===== config.mk =====
export PLATFORM = ihp-sg13g2
export DESIGN_NAME = serial_adder_ctrl
export DESIGN_NICKNAME = d
export VERILOG_FILES = /design/src/rtl/serial_adder_ctrl.sv
export SDC_FILE = /design/constraint.sdc
export NUM_CORES = 1
export LEC_CHECK = 0
export BUFFER_PORTS_ARGS = -buffer_cell sg13g2_buf_2
export CORE_ASPECT_RATIO = 2
export CORE_MARGIN = 24
export CORE_UTILIZATION = 35
export CTS_CLUSTER_SIZE = 4
export DETAILED_ROUTE_END_ITERATION = 7
export PLACE_DENSITY = 0.58
export SLEW_MARGIN = 20
export SYNTH_ARGS = -nofsm -noshare
export SYNTH_HDL_FRONTEND = slang
export SYNTH_SLANG_ARGS = --single-unit

===== constraint.sdc =====
create_clock -name clk -period 1.4 [get_ports clk]
set_clock_uncertainty 0.2 [all_clocks]
set_input_delay 0.14 -clock clk [delete_from_list [all_inputs] [get_ports clk]]
set_output_delay 0.14 -clock clk [all_outputs]
set_load 0.02 [all_outputs]

===== src/rtl/serial_adder_ctrl.sv =====
// Bit-serial adder controller: streams operands LSB-first through an external 1-bit full adder.
// Define SERIAL_ADDER_SUB_EN to add the op_sub port (A - B via ~B and forced carry-in of 1).
module serial_adder_ctrl #(
  parameter int unsigned WIDTH = 8
) (
  input  logic             clk,
  input  logic             rst_n,
  input  logic             in_valid,
  output logic             in_ready,
  input  logic [WIDTH-1:0] op_a,
  input  logic [WIDTH-1:0] op_b,
  input  logic             op_cin,
`ifdef SERIAL_ADDER_SUB_EN
  input  logic             op_sub,
`endif
  output logic             fa_a,
  output logic             fa_b,
  output logic             fa_cin,
  input  logic             fa_s,
  input  logic             fa_cout,
  output logic             out_valid,
  input  logic             out_ready,
  output logic [WIDTH-1:0] sum,
  output logic             cout
);

  localparam int unsigned CntW = (WIDTH > 1) ? $clog2(WIDTH) : 1;
  localparam logic [CntW-1:0] CntLast = CntW'(WIDTH - 1);

  typedef enum logic [1:0] {StIdle, StShift, StDone} state_e;

  state_e            state_q, state_d;
  logic [WIDTH-1:0]  a_sh_q, a_sh_d;
  logic [WIDTH-1:0]  b_sh_q, b_sh_d;
  logic [WIDTH-1:0]  res_q, res_d;
  logic [WIDTH-1:0]  sum_q, sum_d;
  logic [CntW-1:0]   cnt_q, cnt_d;
  logic              carry_q, carry_d;
  logic              cout_q, cout_d;
  logic              in_ready_q, in_ready_d;
  logic              out_valid_q, out_valid_d;
  logic              shift_q, shift_d;
  logic              sub_sel;

`ifdef SERIAL_ADDER_SUB_EN
  assign sub_sel = op_sub;
`else
  assign sub_sel = 1'b0;
`endif

  always_comb begin
    state_d     = state_q;
    a_sh_d      = a_sh_q;
    b_sh_d      = b_sh_q;
    res_d       = res_q;
    sum_d       = sum_q;
    cnt_d       = cnt_q;
    carry_d     = carry_q;
    cout_d      = cout_q;
    in_ready_d  = in_ready_q;
    out_valid_d = out_valid_q;
    shift_d     = shift_q;

    unique case (state_q)
      StIdle: begin
        if (in_valid) begin
          state_d    = StShift;
          a_sh_d     = op_a;
          b_sh_d     = sub_sel ? ~op_b : op_b;
          carry_d    = sub_sel ? 1'b1 : op_cin;
          cnt_d      = '0;
          in_ready_d = 1'b0;
          shift_d    = 1'b1;
        end
      end

      StShift: begin
        // Sum bits enter at the MSB so bit 0 ends up at sum[0] after WIDTH shifts.
        res_d            = res_q >> 1;
        res_d[WIDTH-1]   = fa_s;
        a_sh_d           = a_sh_q >> 1;
        b_sh_d           = b_sh_q >> 1;
        carry_d          = fa_cout;
        cnt_d            = cnt_q + CntW'(1);
        if (cnt_q == CntLast) begin
          state_d     = StDone;
          cnt_d       = '0;
          sum_d       = res_d;
          cout_d      = fa_cout;
          out_valid_d = 1'b1;
          shift_d     = 1'b0;
        end
      end

      StDone: begin
        if (out_ready) begin
          state_d     = StIdle;
          out_valid_d = 1'b0;
          in_ready_d  = 1'b1;
        end
      end

      default: begin
        state_d     = StIdle;
        in_ready_d  = 1'b1;
        out_valid_d = 1'b0;
        shift_d     = 1'b0;
      end
    endcase
  end

  always_ff @(posedge clk or negedge rst_n) begin
    if (!rst_n) begin
      state_q     <= StIdle;
      a_sh_q      <= '0;
      b_sh_q      <= '0;
      res_q       <= '0;
      sum_q       <= '0;
      cnt_q       <= '0;
      carry_q     <= 1'b0;
      cout_q      <= 1'b0;
      in_ready_q  <= 1'b1;
      out_valid_q <= 1'b0;
      shift_q     <= 1'b0;
    end else begin
      state_q     <= state_d;
      a_sh_q      <= a_sh_d;
      b_sh_q      <= b_sh_d;
      res_q       <= res_d;
      sum_q       <= sum_d;
      cnt_q       <= cnt_d;
      carry_q     <= carry_d;
      cout_q      <= cout_d;
      in_ready_q  <= in_ready_d;
      out_valid_q <= out_valid_d;
      shift_q     <= shift_d;
    end
  end

  // Full-adder drive is gated so the adder sees zeros whenever no bit is in flight.
  assign fa_a      = shift_q & a_sh_q[0];
  assign fa_b      = shift_q & b_sh_q[0];
  assign fa_cin    = shift_q & carry_q;
  assign in_ready  = in_ready_q;
  assign out_valid = out_valid_q;
  assign sum       = sum_q;
  assign cout      = cout_q;

endmodule

# --- Yosys cells after proc, flatten, opt, wreduce, memory -nomap -nowiden ---
# Cells that the tools add are included.
word_totals:
  mem_bits_rw: 0
  register_bits: 42
  output_inout_bits: 14
  romBits: 0
  latch_bits: 0
  n_memories: 0
  wordCells: 54
  input_bits: 23
op_classes:
  div_mod_pow: 0
  mul: 0
  shift: 0
  addsub: 1
  n_eq_ne: 6
  magnitude_cmp: 0
  n_mux: 22
  reduce_logical: 8
  bitwise_logic: 6
op_table:
  columns: ["cell", "n"]
  rows:
  - ["$pmux W8 S2", 2]
  - ["$mux W8", 2]
  - ["$reduce_and A3 Y1", 4]
  - ["$pmux W1 S3", 3]
  - ["$mux W1", 7]
  - ["$mux W2", 3]
  - ["$mux W3", 2]
  - ["$ne A2 B2 Y1 const B", 3]
  - ["$pmux W2 S3", 1]
  - ["$pmux W3 S2", 1]
  - ["$reduce_and A2 Y1", 2]
  - ["$add A3 B1 Y3 const B", 1]
  - ["$and A1 B1 Y1", 3]
  - ["$eq A3 B3 Y1 const B", 1]
  - ["$not A1 Y1", 3]
  - ["$eq A2 B1 Y1 const B", 1]
  - ["$eq A2 B2 Y1 const B", 1]
  - ["$logic_not A2 Y1", 1]
  - ["$pmux W1 S2", 1]
  - ["$reduce_bool A2 Y1", 1]

# --- Depth between registers and ports, before layout ---
# Gate-level depths: netlist (run 1).
logic_depth:
  depth_word: 3
  mapped_depth: 5
  ltp_nobuf: 3

# --- Least setup slack after synthesis (run 1) ---
# No wires, ideal clock.
synth_timing:
  path_type: "register to register"
  startpoint: "register state_q[0]"
  endpoint: "register a_sh_q[1]"
  path_slack_ns: 0.338
  required_time_ns: 1.078
  setup_time_ns: 0.122
  stages_incl_launch_ff: 6
  t_arrival_ns: 0.740
  cell_sequence: "dfrbpq_1 -> nor2_2 -> or2_1 -> buf_8 -> buf_8 -> mux2_1"
synth_between:
  elab_chain_len: 3
  word_cells_on_any_way: 6
  classes_between: "eq/ne: 2; mux: 1; reduce/logical: 3"
synth_lines:
  columns: ["element", "line_no", "source"]
  rows:
  - ["start: declaration", "32", "state_e state_q, state_d;"]
  - ["start signal: assignment", "114", "state_q <= StIdle;"]
  - ["start signal: assignment", "126", "state_q <= state_d;"]
  - ["$eq A2 B1 Y1 / $logic_not A2 Y1 (equally long branches)", "64", "unique case (state_q)"]
  - ["$reduce_bool A2 Y1 (no source line) / $ne A2 B2 Y1 (equally long branches)", null, null]
  - ["$reduce_and A2 Y1 (no source line)", null, null]
  - ["end signal: assignment", "127", "a_sh_q <= a_sh_d;"]
  - ["end: declaration", "33", "logic [WIDTH-1:0] a_sh_q, a_sh_d;"]
# Parallel ways exist; a longest one is shown, timed or not.
# A chain may end at the register's enable or synchronous reset.

# --- Final worst setup path (run 1) ---
layout_timing:
  startpoint: "input port in_valid"
  endpoint: "register b_sh_q[2]"
layout_between:
  elab_chain_len: 2
layout_lines:
  columns: ["element", "line_no", "source"]
  rows:
  - ["start: declaration", "8", "input logic in_valid,"]
  - ["$ne A2 B2 Y1 (no source line)", null, null]
  - ["$reduce_and A2 Y1 (no source line)", null, null]
  - ["end signal: assignment", "128", "b_sh_q <= b_sh_d;"]
  - ["end: declaration", "34", "logic [WIDTH-1:0] b_sh_q, b_sh_d;"]
# No other way between the ends.

==> results of run 1 <==
==> metrics by stage <==
| step | utilization, % | std cells |
|---|---|---|
| after floorplan | - | 137 |
| after global placement | 39.00 | 181 |
| after detailed placement | 39.00 | 181 |
| after CTS | 44.06 | 216 |
| after global routing | 44.23 | 217 |
| final | 44.23 | 217 |
==> routing by layer <==
layer	vias up	part of all wire, %
Metal5	-	0
Metal4	0	1.1
Metal3	15	40
Metal2	534	59
Metal1	674	-
==> cell type report <==
type | instances | area (sq um) | share of cell area [%]
clock buffers | 9 | 130.6 | 3.118
repair buffers | 71 | 780.2 | 18.62
multi-input cells | 83 | 1199 | 28.63
inverters | 6 | 32.66 | 0.7796
flip-flops and latches | 41 | 2009 | 47.94
clock inverters | 7 | 38.10 | 0.9095
==> layout by cell type, fill, tap and decap left out <==
| cell | count |
|---|---|
| a21o_1 | 2 |
| a21oi_1 | 1 |
| a22oi_1 | 1 |
| and2_1 | 5 |
| buf_1 | 13 |
| buf_2 | 37 |
| buf_4 | 9 |
| buf_8 | 1 |
| dfrbpq_1 | 41 |
| dlygate4sd3_1 | 20 |
| inv_1 | 13 |
| mux2_1 | 48 |
| nand2_1 | 3 |
| nand2b_1 | 2 |
| nand2b_2 | 1 |
| nand3_1 | 2 |
| nor2_1 | 1 |
| nor2_2 | 2 |
| nor2b_1 | 1 |
| o21ai_1 | 12 |
| or2_1 | 2 |
==> flip-flops by register name, summed over array words and instances (netlist names) <==
name       count
sum            8
cnt_q          3
in_ready       1
res_q          7
state_q        2
out_valid      1
shift_q        1
b_sh_q         8
cout           1
a_sh_q         8
carry_q        1
==> cells by family (layout without fill, tap and decap cells) <==
family	after synthesis	after routing	synth area share (%)
multiplexers	48	48	25.36
AO/OA/AOI/OAI	16	16	4.489
buffers and inverters	13	93	6.603
flip-flops	41	41	58.48
AND/OR/NAND/NOR	19	19	5.071
==> worst reg2reg max path: stages (launching register included) <==
cell      delay [ns]
dfrbpq_1        0.25
nor2_2          0.14
or2_1           0.13
buf_1           0.19
mux2_1          0.20
==> power by group through the flow <==
stage | Sequential, mW | Combinational [mW] | Clock (mW)
floorplan | 2.60 | 1.14 | 0
global placement | 2.59 | 1.34 | 0
detailed placement | 2.60 | 1.37 | 0
CTS | 2.58 | 1.41 | 0.536
global route | 2.63 | 1.50 | 0.578
finish | 2.57 | 1.38 | 0.524
==> final timing paths <==
| path | slack, ns | cells past startpoint | end | from |
|---|---|---|---|---|
| worst max-delay path | 0.1 | 6 | b_sh_q[2]$_DFFE_PN0P_ | in_valid |
| worst min-delay path | 0.01 | 3 | a_sh_q[1]$_DFFE_PN0P_ | op_a[1] |
| worst max register to register | 0.17 | 4 | b_sh_q[2]$_DFFE_PN0P_ | state_q[0]$_DFFE_PN0P_ |
| worst min register to register | 0.12 | 2 | a_sh_q[7]$_DFFE_PN0P_ | a_sh_q[7]$_DFFE_PN0P_ |
| max in group asynchronous | 0.39 | 3 | a_sh_q[3]$_DFFE_PN0P_ | rst_n |
| min in group asynchronous | 0.30 | 2 | a_sh_q[7]$_DFFE_PN0P_ | rst_n |
==> out/metrics.yaml, run 1 <==
sta:
  setup_ws_ns: 0.09738
  worst_slew_pin_slew_ns: 0.2401
  hold_viol: 0
  final.period_utilization_pct: 93.04
  drv_fanout: 0
  relSlewSlack_pct: 90.42
  fin_setup_tns_ns: 0
  holdWs_ns: 0.01316
  max_freq_ghz: 0.7677
  setup_viol: 0
  rsz0062_at_grt: "no"
  period_needed_ns: 1.303
  drv_slew: 0
routing:
  antenna_left: 0
  drtIter0Drc: 46
  firstDrtPassIters: 4
  wl_metal3_um: 2345
  num_vias: 1223
  wl_metal4_um: 65
  routedLengthmetal2_um: 3428
  routed_wirelength_um: 5840
  route.detailed.drc: 0
  wl_per_cell_um: 26.91
  via_per_inst: 5.636
cells_and_area:
  final.fill_count: 574
  design_area_sq_mm: 0.004189
  drive_gt1_share_pct: 23.04
  num_antenna_cells: 0
  layout.nets: 235
  syn2layout_area_growth_pct: 21.98
global_routing:
  grt.overflow.total: 0
  grt_pass1_vias: 1330
  globalRoutemetal3Util_pct: 5.338
  grt_start_max_net_pins: 9
  metal2_usage_pct: 10.54
  antenna_found_initial: 0
  grtUsagemetal4_pct: 0
  gr-max-usage-layer: "Metal2"
  grt_pass1_wl_um: 8971
  grt_usage_pct: 3.821
synth:
  ys_seq_area_share_pct: 58.48
  synth_cell_types: 19
  yosys.area.top_type: "dfrbpq_1"
  synth_flop_cell: "dfrbpq_1"
  synth_commonest_cells: "mux2_1, dfrbpq_1, o21ai_1"
  syn-cell-area_sq_mm: 0.003435
  synth_most_common_cell: "mux2_1"
  synthTopCellsByArea: "dfrbpq_1, mux2_1, o21ai_1, buf_8, buf_16"
  yosysWarnings: 1
  synth_cells: 137
  yosysTopAreaCellShare_pct: 58.48
  ys_ff_latch: 41
  synthesis.nets: 160
  avgSynthCellArea_sq_um: 25.07
setup_path:
  critPathArrivalTime_ns: 1.22
  cp_slowest_cell: "dlygate4sd3_1"
  crit_chain: "dlygate4sd3_1 > buf_2 > nor2_2 > or2_1 > buf_1 > mux2_1"
  critPathKind: "primary input to register"
  cpPeakStageDelay_ns: 0.36
  crit_required_ns: 1.32
  path_delay_family: "buffers and inverters"
  cp-start-kind: "primary input"
  cp_max_fo: 7
  crit_buf_inv: 3
  crit_path_end_kind: "register"
power:
  total_power_mw: 4.475
  pwr-share-clk_pct: 11.7
  power_leakage_nw: 355.2
  p_sw_mw: 1.039
  seqPwrFrac_pct: 57.4
  ir_drop_v: 0.005120
  power_density_mw_per_mm2: 1068
  p_int_mw: 3.435
  combinationalPowerShare_pct: 30.9
  p_sw_share_pct: 23.23
clock_network:
  cts_buffers: 9
  clock_latency_ns: 0.23
  cts_setup_buffers: 0
  ctsHoldBuffers: 19
  cts_tree: "built"
  cts.sinks: 41
  root_buffer: "buf_4"
  clk_pin_slew_ns: 0.04
  ctsResizeCount: 0
  cts_buffer_depth: 2
  htreeDepth: 3
placement:
  place_ws_ns: 0.1836
  dpl_cell_area_sq_mm: 0.003694
  hpwl_um: 4575
  gp_congestion: 0.4760
  io_buffers: 36
floorplan:
  die_h_um: 188.1
  fp.dieW_um: 118.0
  core_sq_mm: 0.009471
  taps: 0
  die-area_sq_mm: 0.02220
  rows: 36
  start_util_pct: 36.26
  ios: 37
job:
  timing.max_cap.violations: 0
status:
  status: "complete, no violations"
worst_hold_path:
  hold_path_class: "primary input to register"
(Power assumes the default switching activity.)
==> run 2, diff against run 1 <==
- SETUP_SLACK_MARGIN: not set -> 0.4
==> run 2 against run 1 <==
- combinational power is 26% higher
- clock power hardly changed
- register-to-register slack better by 0.16 ns
- die area stayed put
- hold slack better by 0.0040 ns
- largest power group unchanged
- highest routed layer unchanged
==> out/metrics.yaml, run 2 (same netlist as run 1, synthesis figures left out) <==
setup_path:
  crit_path_end_kind: "register"
  ff2ff_setup_slack_ns: 0.33  # +0.16 ns
  cp-start-kind: "register"
  r2r_cells: 5  # +1
  critPathKind: "register to register"
  path_delay_family: "multiplexers"
  critPathArrivalTime_ns: 0.98  # -0.24 ns
  cp_max_fo: 8  # +1
  cp_slowest_cell: "dfrbpq_1"
  crit_required_ns: 1.31  # about the same
  reg2reg_to: "b_sh_q[3]$_DFFE_PN0P_"
  r2r-start: "state_q[1]$_DFFE_PN0P_"
  crit_chain: "nand2b_2 > buf_8 > buf_16 > mux2_1 > mux2_1"
  crit_buf_inv: 2  # -1
  cpPeakStageDelay_ns: 0.18  # -0.18 ns
  cp_common_cell: "mux2_1"
floorplan:
  die-area_sq_mm: 0.02220  # unchanged
  ios: 37  # unchanged
  core_sq_mm: 0.009471  # unchanged
  rows: 36  # unchanged
  taps: 0  # unchanged
  die_h_um: 188.1  # unchanged
  fp.dieW_um: 118.0  # unchanged
  start_util_pct: 36.26  # unchanged
sta:
  max_freq_ghz: 0.9353  # +22%
  hold_viol: 0  # unchanged
  period_needed_ns: 1.069  # -0.2334 ns
  worst_slew_pin_slew_ns: 0.1982  # -0.04192 ns
  relSlewSlack_pct: 92.10  # +1.7 points
  fin_setup_tns_ns: 0  # unchanged
  drv_fanout: 0  # unchanged
  setup_viol: 0  # unchanged
  rsz0062_at_grt: "yes"
  final.period_utilization_pct: 76.37  # -17 points
  drv_slew: 0  # unchanged
clock_network:
  cts_tree: "built"
  cts_buffers: 9  # unchanged
  root_buffer: "buf_4"
  htreeDepth: 3  # unchanged
  cts.sinks: 41  # unchanged
  clk_pin_slew_ns: 0.04  # about the same
  cts_buffer_depth: 2  # unchanged
  clock_latency_ns: 0.22  # about the same
global_routing:
  gr-max-usage-layer: "Metal2"
  grt.overflow.total: 0  # unchanged
  antenna_found_initial: 0  # unchanged
  grt_pass1_wl_um: 9885  # +10%
  grtUsagemetal4_pct: 0  # unchanged
  globalRoutemetal3Util_pct: 5.467  # +0.13 points
  grt_start_max_net_pins: 9  # unchanged
  metal2_usage_pct: 12.21  # +1.7 points
  grt_usage_pct: 4.224  # +0.40 points
  grt_pass1_vias: 1429  # +7.4%
routing:
  firstDrtPassIters: 4  # unchanged
  via_per_inst: 5.600  # -0.64%
  route.detailed.drc: 0  # unchanged
  routed_wirelength_um: 6243  # +6.9%
  num_vias: 1316  # +7.6%
  wl_per_cell_um: 26.57  # -1.3%
  antenna_left: 0  # unchanged
  drtIter0Drc: 58  # +26%
power:
  ir_drop_v: 0.008288  # +62%
  power_density_mw_per_mm2: 1068  # about the same
  power_leakage_nw: 347.2  # -2.2%
worst_hold_path:
  hold_path_class: "primary input to register"
  min-delay-start: "in_valid"
  hold_depth: 4  # +1
  hold_end: "a_sh_q[7]$_DFFE_PN0P_"
cells_and_area:
  design_area_sq_mm: 0.004507  # +7.6%
  drive_gt1_share_pct: 29.79  # +6.7 points
  layout.nets: 253  # +7.7%
  num_antenna_cells: 0  # unchanged
  final_common_cell: "mux2_1"
  final_cell_mix: "mux2_1, buf_2, dfrbpq_1, dlygate4sd3_1, buf_1"
  post-route-util_pct: 47.59  # +3.4 points
  syn2layout_area_growth_pct: 31.22
placement:
  io_buffers: 36  # unchanged
  hpwl_um: 4645  # +1.5%
  gp_congestion: 0.4971  # +4.4%
  dpl_cell_area_sq_mm: 0.003747  # +1.4%
job:
  timing.max_cap.violations: 0  # unchanged
status:
  status: "complete, no violations"
[run 2: area by class of cell]
type                       count  area (sq um)
inverter                       6         32.66
clock inverter                 7         38.10
fill                         536          4964
clock buffer                   9         130.6
sequential                    41          2018
timing repair buffer          89          1081
multi-input combinational     83          1207
[run 2: what timing repair did]
item / 4_1_cts / 5_1_grt
endpoints found under the setup margin: 36 / 39
pin swaps: 3 / 2
hold buffers: 19 / 1
gates cloned: 0 / 0
setup buffers: 14 / 4
resized for setup: 15 / 5
endpoints found under the hold margin: 20 / 1
[run 2: worst min-delay path, cell delays in order]
cell and delay, ns:
buf_2 0.07, nor2b_2 0.10, nand3_1 0.05, nand2_1 0.04
[run 2: worst max path at each step]
stage	from	end	slack, ns	depth (start not counted)
floorplan	state_q[0]$_DFFE_PN0P_	a_sh_q[1]$_DFFE_PN0P_	0.37	5
global placement	cnt_q[0]$_DFFE_PN0P_	sum[4]$_DFFE_PN0P_	0.24	4
detailed placement	in_valid	b_sh_q[6]$_DFFE_PN0P_	0.21	5
CTS	state_q[1]$_DFFE_PN0P_	carry_q$_DFFE_PN0P_	0.33	5
global route	cnt_q[0]$_DFFE_PN0P_	sum[7]$_DFFE_PN0P_	0.29	4
finish	state_q[1]$_DFFE_PN0P_	b_sh_q[3]$_DFFE_PN0P_	0.33	5
[run 2: stage by stage]
stage	total power, mW	cells	setup slack (ns)	hold WS (ns)
finish	4.813	235	0.3308	0.01713
CTS	4.784	230	0.3317	0.0003875
floorplan	3.767	137	0.3741	0.03701
detailed placement	4.036	181	0.2095	0.1085
global placement	4.001	181	0.2423	0.1087
global route	5.069	235	0.2927	-0.002679
[run 2: routing by layer]
metal	wire length (um)	vias to the layer above	part of all wire, %
Metal4	87	0	1.4
Metal1	-	701	-
Metal5	0	-	0
Metal3	2390	16	38
Metal2	3765	599	60
[run 2: where the power goes]
group	total, mW	switching, mW	internal, mW
clock	0.521	0.270	0.251
sequential	2.56	0.196	2.36
combinational	1.74	0.641	1.09
